File: config.mk
export PLATFORM = ihp-sg13g2
export DESIGN_NAME = ws2811_frame_sequencer_flat
export DESIGN_NICKNAME = d
export VERILOG_FILES = /design/src/rtl/ws2811_pkg.sv /design/src/rtl/ws2811_frame_sequencer_if.sv /design/src/rtl/CyclicShifter24.sv /design/src/rtl/ws2811_frame_sequencer.sv /design/src/flat_wrapper.sv
export SDC_FILE = /design/constraint.sdc
export NUM_CORES = 1
export LEC_CHECK = 0
export ABC_CLOCK_PERIOD_IN_PS = 2000
export CORE_ASPECT_RATIO = 0.6
export CORE_MARGIN = 22
export CORE_UTILIZATION = 48
export DETAILED_ROUTE_END_ITERATION = 16
export DONT_BUFFER_PORTS = 1
export GPL_TIMING_DRIVEN = 0
export PLACE_DENSITY = 0.68
export SLEW_MARGIN = 40
export SYNTH_ARGS = -nofsm -noshare
export SYNTH_HDL_FRONTEND = slang
export SYNTH_SLANG_ARGS = --single-unit
File: constraint.sdc
create_clock -name clockIN -period 2 [get_ports clockIN]
set_input_delay 0.1 -clock clockIN [delete_from_list [all_inputs] [get_ports clockIN]]
set_output_delay 0.1 -clock clockIN [all_outputs]
set_load 0.02 [all_outputs]
File: src/rtl/ws2811_pkg.sv
// ws2811_pkg
// Shared types and default timing for the WS2811 frame sequencer.
// Timing defaults assume a 50 MHz clock.
package ws2811_pkg;

  typedef enum logic [1:0] {
    IDLE  = 2'd0,
    FETCH = 2'd1,
    SEND  = 2'd2,
    LATCH = 2'd3
  } seqState_t;

  localparam int PIXEL_BITS         = 24;
  localparam int DEF_PIXEL_COUNT    = 64;
  localparam int DEF_T0H_CYCLES     = 20;    // 0.4 us
  localparam int DEF_T1H_CYCLES     = 40;    // 0.8 us
  localparam int DEF_BIT_CYCLES     = 63;    // 1.25 us
  localparam int DEF_RESET_CYCLES   = 2500;  // 50 us

  function automatic int maxInt(input int a, input int b);
    return (a > b) ? a : b;
  endfunction

endpackage

File: src/rtl/ws2811_frame_sequencer_if.sv
// ws2811_frame_sequencer_if
// Pixel handshake between the frame memory reader and the sequencer.
// Signals:
//   pixelIN        24-bit {G,R,B} pixel from the source
//   pixelValidIN   pixelIN holds a pixel
//   pixelReadyOUT  sequencer buffer can take it; transfer on valid && ready
// Modports: master = pixel source, slave = sequencer.
interface ws2811_frame_sequencer_if;
  import ws2811_pkg::*;

  logic [PIXEL_BITS-1:0] pixelIN;
  logic                  pixelValidIN;
  logic                  pixelReadyOUT;

  modport master (output pixelIN, output pixelValidIN, input pixelReadyOUT);
  modport slave  (input pixelIN, input pixelValidIN, output pixelReadyOUT);

endinterface

File: src/rtl/CyclicShifter24.sv
// CyclicShifter24
// Combinational 24-bit rotate-left. out[23] equals dataIN[23-shiftIN].
// Ports:
//   dataIN   24-bit word
//   shiftIN  rotate amount 0..23 (larger values wrap modulo 24)
//   out      rotated word
module CyclicShifter24 (
  input  logic [23:0] dataIN,
  input  logic [4:0]  shiftIN,
  output logic [23:0] out
);

  logic [47:0] doubled;
  logic [4:0]  amt;

  assign doubled = {dataIN, dataIN};
  assign amt     = (shiftIN > 5'd23) ? (shiftIN - 5'd24) : shiftIN;
  // Window into the doubled word gives the rotation without a barrel of muxes per bit.
  assign out     = doubled[(6'd47 - {1'b0, amt}) -: 24];

endmodule

File: src/rtl/ws2811_frame_sequencer.sv
// ws2811_frame_sequencer
// Streams a frame of PIXEL_COUNT GRB pixels MSB-first onto one WS2811 data
// line, then holds the line low for the latch time. A one-entry prefetch
// buffer lets consecutive pixels follow each other without a gap.
// Ports:
//   clockIN, resetIN  system clock, asynchronous active-high reset
//   startIN           frame request, honoured only when idle
//   pixBus            pixel source handshake (slave side)
//   dataOUT           registered serial line
//   busyOUT           high from accepted start until the done pulse
//   doneOUT           1-cycle pulse at the end of the latch time
//   underrunOUT       1-cycle pulse when the next pixel was not buffered in time
//
// state | meaning
// IDLE  | line low, waiting for startIN
// FETCH | line low, waiting for the first pixel in the buffer
// SEND  | shifting bits out, chaining buffered pixels
// LATCH | line low for RESET_CYCLES clocks, then done
module ws2811_frame_sequencer
  import ws2811_pkg::*;
#(
  parameter int PIXEL_COUNT  = DEF_PIXEL_COUNT,
  parameter int T0H_CYCLES   = DEF_T0H_CYCLES,
  parameter int T1H_CYCLES   = DEF_T1H_CYCLES,
  parameter int BIT_CYCLES   = DEF_BIT_CYCLES,
  parameter int RESET_CYCLES = DEF_RESET_CYCLES
) (
  input  logic                      clockIN,
  input  logic                      resetIN,
  input  logic                      startIN,
  ws2811_frame_sequencer_if.slave   pixBus,
  output logic                      dataOUT,
  output logic                      busyOUT,
  output logic                      doneOUT,
  output logic                      underrunOUT
);

  localparam int CW = $clog2(maxInt(BIT_CYCLES, RESET_CYCLES));
  localparam int PW = $clog2(PIXEL_COUNT + 1);

  if (!((T0H_CYCLES < T1H_CYCLES) && (T1H_CYCLES < BIT_CYCLES) &&
        (PIXEL_COUNT >= 1) && (RESET_CYCLES >= 1))) begin : gParamCheck
    $error("ws2811_frame_sequencer: need T0H < T1H < BIT, PIXEL_COUNT >= 1, RESET >= 1");
  end

  seqState_t             state, stateNext;
  logic [CW-1:0]         cycCnt;
  logic [4:0]            bitIdx;
  logic [PW-1:0]         fetchedCnt, sentCnt;
  logic [PIXEL_BITS-1:0] shiftReg, bufReg;
  logic                  bufFull;

  logic [PIXEL_BITS-1:0] shOut;
  logic                  unusedShOut;
  logic                  curBit, bitEnd, pixEnd, latchEnd, startOk, fill;
  logic                  frameStart, load, dataNext, doneNext, underrunNext;

  CyclicShifter24 u_shifter (
    .dataIN  (shiftReg),
    .shiftIN (bitIdx),
    .out     (shOut)
  );

  assign curBit      = shOut[23];
  assign unusedShOut = ^shOut[22:0];

  assign bitEnd   = (cycCnt == CW'(BIT_CYCLES - 1));
  assign pixEnd   = bitEnd && (bitIdx == 5'd23);
  assign latchEnd = (cycCnt == CW'(RESET_CYCLES - 1));
  // doneOUT is visible in the first IDLE cycle; a start there must not re-trigger.
  assign startOk  = startIN && !doneOUT;

  assign pixBus.pixelReadyOUT = busyOUT && !bufFull && (state != LATCH) &&
                                (fetchedCnt < PW'(PIXEL_COUNT));
  assign fill = pixBus.pixelValidIN && pixBus.pixelReadyOUT;

  // state register
  always_ff @(posedge clockIN or posedge resetIN) begin
    if (resetIN) state <= IDLE;
    else         state <= stateNext;
  end

  // next state
  always_comb begin
    stateNext = state;
    case (state)
      IDLE:    if (startOk) stateNext = FETCH;
      FETCH:   if (bufFull) stateNext = SEND;
      SEND:    if (pixEnd && ((sentCnt == PW'(PIXEL_COUNT)) || !bufFull)) stateNext = LATCH;
      LATCH:   if (latchEnd) stateNext = IDLE;
      default: stateNext = IDLE;
    endcase
  end

  // outputs / datapath controls
  always_comb begin
    frameStart   = 1'b0;
    load         = 1'b0;
    dataNext     = 1'b0;
    doneNext     = 1'b0;
    underrunNext = 1'b0;
    case (state)
      IDLE:  frameStart = startOk;
      FETCH: load = bufFull;
      SEND: begin
        dataNext = (cycCnt < (curBit ? CW'(T1H_CYCLES) : CW'(T0H_CYCLES)));
        if (pixEnd && (sentCnt != PW'(PIXEL_COUNT))) begin
          if (bufFull) load = 1'b1;
          else         underrunNext = 1'b1;
        end
      end
      LATCH: doneNext = latchEnd;
      default: ;
    endcase
  end

  always_ff @(posedge clockIN or posedge resetIN) begin
    if (resetIN) begin
      dataOUT     <= 1'b0;
      busyOUT     <= 1'b0;
      doneOUT     <= 1'b0;
      underrunOUT <= 1'b0;
      cycCnt      <= '0;
      bitIdx      <= '0;
      fetchedCnt  <= '0;
      sentCnt     <= '0;
      shiftReg    <= '0;
      bufReg      <= '0;
      bufFull     <= 1'b0;
    end else begin
      dataOUT     <= dataNext;
      doneOUT     <= doneNext;
      underrunOUT <= underrunNext;

      if (frameStart)    busyOUT <= 1'b1;
      else if (doneNext) busyOUT <= 1'b0;

      if (stateNext != state)  cycCnt <= '0;
      else if (state == SEND)  cycCnt <= bitEnd ? '0 : cycCnt + CW'(1);
      else if (state == LATCH) cycCnt <= cycCnt + CW'(1);

      if (load)
        bitIdx <= '0;
      else if ((state == SEND) && bitEnd && (bitIdx != 5'd23))
        bitIdx <= bitIdx + 5'd1;

      if (load) shiftReg <= bufReg;

      if (frameStart) begin
        fetchedCnt <= '0;
        sentCnt    <= '0;
        bufFull    <= 1'b0;
      end else begin
        if (fill) fetchedCnt <= fetchedCnt + PW'(1);
        if (load) sentCnt    <= sentCnt + PW'(1);
        // a fill in the same cycle as a drain leaves the new pixel buffered
        bufFull <= (bufFull && !load) || fill;
      end

      if (fill) bufReg <= pixBus.pixelIN;
    end
  end

endmodule
File: src/flat_wrapper.sv
// flat-port wrapper written by rule: the top's interface ports become plain ports
module ws2811_frame_sequencer_flat import ws2811_pkg::*;
#(
  parameter int PIXEL_COUNT  = DEF_PIXEL_COUNT,
  parameter int T0H_CYCLES   = DEF_T0H_CYCLES,
  parameter int T1H_CYCLES   = DEF_T1H_CYCLES,
  parameter int BIT_CYCLES   = DEF_BIT_CYCLES,
  parameter int RESET_CYCLES = DEF_RESET_CYCLES
)
  (clockIN, resetIN, startIN, dataOUT, busyOUT, doneOUT, underrunOUT, pixBus_pixelIN, pixBus_pixelValidIN, pixBus_pixelReadyOUT);
  ws2811_frame_sequencer_if pixBus_i ();
  input  logic clockIN;
  input  logic resetIN;
  input  logic startIN;
  output logic dataOUT;
  output logic busyOUT;
  output logic doneOUT;
  output logic underrunOUT;
  input wire logic [$bits(pixBus_i.pixelIN)-1:0] pixBus_pixelIN;
  input wire logic [$bits(pixBus_i.pixelValidIN)-1:0] pixBus_pixelValidIN;
  output wire logic [$bits(pixBus_i.pixelReadyOUT)-1:0] pixBus_pixelReadyOUT;
  assign pixBus_i.pixelIN = pixBus_pixelIN;
  assign pixBus_i.pixelValidIN = pixBus_pixelValidIN;
  assign pixBus_pixelReadyOUT = pixBus_i.pixelReadyOUT;
  ws2811_frame_sequencer #(.PIXEL_COUNT(PIXEL_COUNT), .T0H_CYCLES(T0H_CYCLES), .T1H_CYCLES(T1H_CYCLES), .BIT_CYCLES(BIT_CYCLES), .RESET_CYCLES(RESET_CYCLES)) u_core (.clockIN(clockIN), .resetIN(resetIN), .startIN(startIN), .pixBus(pixBus_i), .dataOUT(dataOUT), .busyOUT(busyOUT), .doneOUT(doneOUT), .underrunOUT(underrunOUT));
endmodule
==> results.cfg, run 1 <==
[timing]
slew_viol_final = 0
rsz0062_at_grt = no
skew_ns = 0.00462
timing.final.crit_period_ns = 1.83
period_share_pct = 91.6
maxSlewHeadroom_pct = 88.3
hold_viol_final = 0
max_freq_mhz = 546
fanout_violations = 1
tightestPinTransition_ns = 0.293
setup_violations = 0

[synth]
synth-main-ff-cell = dfrbpq_1
synthMuxAreaShare_pct = 16.5
synth.avg_cell_area_sq_um = 20.9
synth_nets = 393
synthXorXnorAreaFrac_pct = 3.04
synth_compound_area_share_pct = 4.14
synth_seq_cells = 86
synthCells = 365
synthDistinctLibCells = 31
netlist_area_sq_um = 7630
yosys_warnings = 1
synth_comb_area_leader = simple AND/OR/NAND/NOR gates
ys_seq_area_share_pct = 55.2
yosys.area_share.simple_pct = 16.9

[placed_design]
hpwl_mm = 9.93
io_buffer_count = 0
gp_congestion = 0.497

[die]
die_width_microns = 207
die-area_sq_um = 29300
die-height_microns = 142
coreArea_sq_um = 15300
ios = 33
initial_utilization_pct = 49.8
row_count = 25
taps = 0

[critical_path]
crit_fanout = 8
worstPathRequired_ns = 2.17
worstSetupStartpoint = u_core.state[1]
cp.arrival_ns = 2.01
reg2reg_depth = 11
crit_type = flip-flop to flip-flop
startpoint_type = flip-flop
worstReg2RegStart = u_core.state[1]
r2r-end = u_core.cycCnt[9]
endpoint = u_core.cycCnt[9]
r2r_slack_ns = 0.17
cp-end-kind = flip-flop

[power]
power_frac_comb_pct = 13.8
total_power_mw = 6.05
switchingPower_mw = 1.17
clockPowerShare_pct = 29.1
p_int_mw = 4.88
p_leak_nw = 461
pwr_density_cell_nw_per_um2 = 661
vdd_ir_drop_max_mv = 5.34
p_seq_share_pct = 57.1
sw_frac_of_total_pct = 19.3

[cells_and_area]
final_common_cell = dfrbpq_1
nets = 477
drive_gt1_share_pct = 7.88
utilization_pct = 59.7
sequential_cell_area_sq_um = 4210
diodes = 0
final_cell_mix = dfrbpq_1 (86), mux2_1 (59), buf_1 (44), nor2_1 (33), dlygate4sd3_1 (24)
syn_to_final_growth_pct = 19.9
multiInputGateArea_sq_um = 3100
fill_cells = 735

[clocking]
cts_max_level = 4
clockRootBuffer = buf_8
tritoncts = done
cts_inserted_buffers = 17
worstSkewPairLatency_ns = 0.30
clk_path_buf_depth = 2
path_clk_slew_ns = 0.03
cts.sinks = 86

[global_route]
grt_pass1_wl_mm = 21.4
overflow = 0
grt_use_total_pct = 6.58
grt_max_degree = 17
grt_pass1_vias = 3252
grt_antenna_before_repair = 0

[run]
drv_cap = 0

[status]
outcome = finished, violations left
violations = max-fanout violations

[detailed_routing]
ant_nets = 0
drc = 0
wl_per_cell_microns = 29.7
vias = 2969
viasPerCell = 6.50
drt_iter0_drc = 100
first_pass_iters = 4
totalWireLength_mm = 13.6

[hold_path]
hp-class = input port to asynchronous set/reset pin
==> repair_timing <==
action,in CTS,in global routing
setup endpoints to repair,25,28
endpoints found under the hold margin,24,0
hold buffers,24,0
resized for setup,4,5
pin swaps,2,2
setup buffers,7,3
==> power by group through the flow <==
stage               Clock [mW]  Combinational (mW)  Sequential (mW)
floorplan                    0               0.648             3.37
global placement             0               0.742             3.47
detailed placement           0               0.792             3.47
CTS                       1.79               0.829             3.45
global route              1.86               0.916             3.50
finish                    1.76               0.835             3.45
==> per-stage QoR <==
stage / cells / setup TNS, ns / setup WS, ns / area [sq um] / hold slack, ns
2_1_floorplan: 365 / 0 / 0.204 / 7630 / 0.229
3_3_place_gp: 365 / -26.46 / -0.339 / 7630 / 0.231
3_5_place_dp: 396 / -4.70 / -0.314 / 7850 / 0.230
4_1_cts: 454 / 0 / 0.00596 / 9110 / 0.101
5_1_grt: 457 / 0 / 0.0531 / 9150 / 0.110
6_report: 457 / 0 / 0.167 / 9150 / 0.104
==> Yosys cell counts (4+ instances only) <==
cell      number  area, sq um
dfrbpq_1      86         4210
mux2_1        59         1070
nor2_1        33          240
nand4_1       17          185
a21oi_1       16          145
and2_1        13          118
inv_1         13         70.8
nand2_1       13         94.3
buf_1         12         87.1
nand3_1       11         99.8
o21ai_1       11         99.8
nor3_1         9         81.6
xnor2_1        8          116
xor2_1         8          116
and3_1         7         88.9
nor4_1         7         76.2
nor2b_1        6         54.4
and4_1         5         72.6
mux4_1         5          191
a221oi_1       4         58.1
==> area by class of cell <==
type	instances	area share, %
flip-flops and latches	86	46.1
multi-input cells	247	33.9
clock buffers	17	8.19
repair buffers	65	7.83
plain buffers	19	2.66
inverters	13	0.774
clock inverters	10	0.595
==> worst max-delay path, cell delays in order, from the launching register on <==
cell and delay (ns):
dfrbpq_1 0.17, buf_2 0.08, buf_2 0.13, inv_1 0.09
nor4_2 0.22, buf_1 0.14, buf_1 0.18, nand3_1 0.12
o21ai_1 0.18, buf_2 0.15, buf_1 0.18, nor2_1 0.08
==> registers in the layout (all words and copies together), names as in the netlist <==
| name | count |
|---|---|
| u_core.bitIdx | 5 |
| u_core.bufFull | 1 |
| u_core.bufReg | 24 |
| u_core.busyOUT | 1 |
| u_core.cycCnt | 12 |
| u_core.dataOUT | 1 |
| u_core.doneOUT | 1 |
| u_core.fetchedCnt | 7 |
| u_core.sentCnt | 7 |
| u_core.shiftReg | 24 |
| u_core.state | 2 |
| u_core.underrunOUT | 1 |
==> layer usage <==
metal	up-vias	track usage (%)	wire [microns]
Metal5	-	0	0
Metal4	0	0.0619	144
Metal3	28	12.2	7080
Metal2	1381	14.2	6350
Metal1	1560	-	-
==> how the worst min path moves through the flow <==
stage,startpoint,end,slack [ns],cells after the start
floorplan,pixBus_pixelIN[0],u_core.bufReg[0],0.23,1
global placement,pixBus_pixelIN[2],u_core.bufReg[2],0.23,1
detailed placement,pixBus_pixelIN[0],u_core.bufReg[0],0.23,1
CTS,resetIN,u_core.state[0],0.10,2
global route,resetIN,u_core.state[0],0.11,2
finish,resetIN,u_core.state[0],0.10,2
==> cells by family (layout without fill, tap and decap cells) <==
logic type | after synthesis | after routing
simple gates | 135 | 135
flops | 86 | 86
mux | 64 | 64
compound gates | 32 | 32
buf+inv | 32 | 124
xor+xnor | 16 | 16
(Power assumes the default switching activity.)
==> inputs of run 2 (changes only) <==
--- a/config.mk
+++ b/config.mk
@@ -12,8 +12,9 @@
 export DETAILED_ROUTE_END_ITERATION = 16
 export DONT_BUFFER_PORTS = 1
 export GPL_TIMING_DRIVEN = 0
-export PLACE_DENSITY = 0.68
+export PLACE_DENSITY = 0.67
 export SLEW_MARGIN = 40
 export SYNTH_ARGS = -nofsm -noshare
 export SYNTH_HDL_FRONTEND = slang
+export SYNTH_HIERARCHICAL = 1
 export SYNTH_SLANG_ARGS = --single-unit
==> run 2 against run 1 <==
  * The flow still finishes with violations (max-fanout violations)
  * Final cell count fell by 6.8%
  * Routed wire length down 9.5%
  * Clock power about the same
  * Combinational power is essentially flat
  * Clock-buffer cell count unchanged
  * Synthesized cell count shrank 4.1%
  * Hold slack gained 0.0058 ns
  * Utilization shrank 0.77 points
  * Clock skew increased by 0.011 ns
  * Non-clock buffer count down 9
  * Largest cell class unchanged
==> results.cfg, run 2 <==
[global_route]
grt_busiest_layer = Metal2
metal2_usage_pct = 12.8
grt_antenna_before_repair = 0
overflow = 0
grtUsagemetal4_pct = 0
grt_pass1_vias = 2969
grt_use_total_pct = 5.98
metal3_usage_pct = 11.3
grt_pass1_wl_mm = 19.3
grt_max_degree = 17

[die]
die_width_microns = 207
taps = 0
coreArea_sq_um = 15400
row_count = 25
die-height_microns = 142
initial_utilization_pct = 49.9
die-area_sq_um = 29500
ios = 33

[critical_path]
cp_common_cell = buf_16
slowest_delay_ns = 0.21
cp-end-kind = flip-flop
crit_type = flip-flop to flip-flop
reg2reg_depth = 11
worstSetupStartpoint = u_core/state[0]
r2r-end = u_core/shiftReg[9]
worstReg2RegStart = u_core/state[0]
worstPathCellList = buf_16 > or4_1 > nor4_2 > buf_1 > nand4_1 > buf_4 > nand2_2 > buf_8 > buf_16 > buf_2 > mux2_1
slowest_stage = or4_1
crit_fanout = 8
cp.arrival_ns = 2.00
startpoint_type = flip-flop
worstPathRequired_ns = 2.18
r2r_slack_ns = 0.18

[clocking]
clk_path_buf_depth = 2
cts_inserted_buffers = 17
tritoncts = done
worstSkewPairLatency_ns = 0.31
cts_setup_buffers = 0
clockRootBuffer = buf_8
cts_max_level = 4
cts.sinks = 86
path_clk_slew_ns = 0.03

[cells_and_area]
drive_gt1_share_pct = 9.15
diodes = 0
fin_area_sq_um = 9080
sequential_cell_area_sq_um = 4210
reg_top3 = u_core/bufReg: 24 flops, u_core/shiftReg: 24 flops, u_core/cycCnt: 12 flops
final_common_cell = dfrbpq_1
nets = 446
fill_cells = 747
syn_to_final_growth_pct = 18.0
multiInputGateArea_sq_um = 2890
final_cell_mix = dfrbpq_1 (86), mux2_1 (52), buf_1 (33), inv_1 (25), dlygate4sd3_1 (24)

[timing]
period_share_pct = 90.8
hold_viol_final = 0
maxSlewHeadroom_pct = 83.6
timing.final.crit_period_ns = 1.82
max_freq_mhz = 551
fanout_violations = 1
slew_viol_final = 0
tightestPinTransition_ns = 0.412
setup_violations = 0
finalSetupTns_ns = 0
skew_ns = 0.0157
worst_slack_ns = 0.184
whs_ns = 0.109
rsz0062_at_grt = no

[synth]
netlist_area_sq_um = 7690
synth.avg_cell_area_sq_um = 22.0
synthCells = 350
synth_nets = 378
yosys_warnings = 5

[placed_design]
gp_congestion = 0.480
io_buffer_count = 0
hpwl_mm = 9.20
post_dp_cell_area_sq_um = 7880
place_ws_ns = 0.0850

[status]
violations = max-fanout violations
outcome = finished, violations left

[power]
p_int_mw = 4.81
p_leak_nw = 474
switchingPower_mw = 1.15
power_frac_comb_pct = 14.0
clockPowerShare_pct = 29.7
vdd_ir_drop_max_mv = 7.10
p_seq_share_pct = 56.3
pwr_density_cell_nw_per_um2 = 656
total_power_mw = 5.96
sw_frac_of_total_pct = 19.2

[detailed_routing]
totalWireLength_mm = 12.3
wl_metal3_mm = 6.43
first_pass_iters = 4
drt_iter0_drc = 141
wl_metal4_microns = 102
vias = 2749
wl_per_cell_microns = 28.8
ant_nets = 0
wl_metal2_mm = 5.73
drc = 0
viasPerCell = 6.45

[hold_path]
hp-class = input port to flip-flop
hold_depth = 4
hold_end = u_core/cycCnt[2]
worstHoldStart = startIN

[run]
drv_cap = 0
[run 2: power by group through the flow]
| stage | Clock, mW | Combinational (mW) | Sequential [mW] |
|---|---|---|---|
| floorplan | 0 | 0.674 | 3.28 |
| global placement | 0 | 0.755 | 3.39 |
| detailed placement | 0 | 0.807 | 3.38 |
| CTS | 1.80 | 0.835 | 3.36 |
| global route | 1.87 | 0.914 | 3.40 |
| finish | 1.77 | 0.837 | 3.36 |
[run 2: per-layer routing]
metal | vias to the layer above | share of wire, %
Metal1 | 1445 | -
Metal4 | 2 | 0.83
Metal5 | - | 0.24
Metal2 | 1274 | 47
Metal3 | 28 | 52
[run 2: per-stage QoR]
stage          instances  util [%]
2_1_floorplan        350         -
3_3_place_gp         350      49.9
3_5_place_dp         375      51.1
4_1_cts              426      58.8
5_1_grt              426      58.9
6_report             426      58.9
[run 2: worst max-delay path, delay by kind of cell, from the launching register on]
family	cells	cell delay (ns)
buffers and inverters	6	0.75
AND/OR/NAND/NOR	4	0.56
multiplexers	1	0.19
flip-flops	1	0.20
[run 2: area by class of cell]
| cell class | instances | area share [%] |
|---|---|---|
| flip-flops and latches | 86 | 46.4 |
| multi-input cells | 223 | 31.8 |
| clock buffers | 17 | 8.25 |
| repair buffers | 49 | 6.35 |
| plain buffers | 26 | 5.73 |
| inverters | 15 | 0.899 |
| clock inverters | 10 | 0.599 |
[run 2: timing repair]
action	in CTS	in global routing
endpoints found under the hold margin	24	0
endpoints found under the setup margin	0	16
hold buffers	24	0
resized for setup	0	3
[run 2: worst max-delay path by stage]
stage               slack, ns             endpoint  depth (start not counted)
floorplan                0.20     u_core/bitIdx[0]                          1
global placement        -0.34     u_core/cycCnt[9]                          1
detailed placement       0.08  u_core/shiftReg[12]                         11
CTS                      0.09   u_core/shiftReg[9]                         11
global route             0.04   u_core/shiftReg[5]                         11
finish                   0.18   u_core/shiftReg[9]                         11
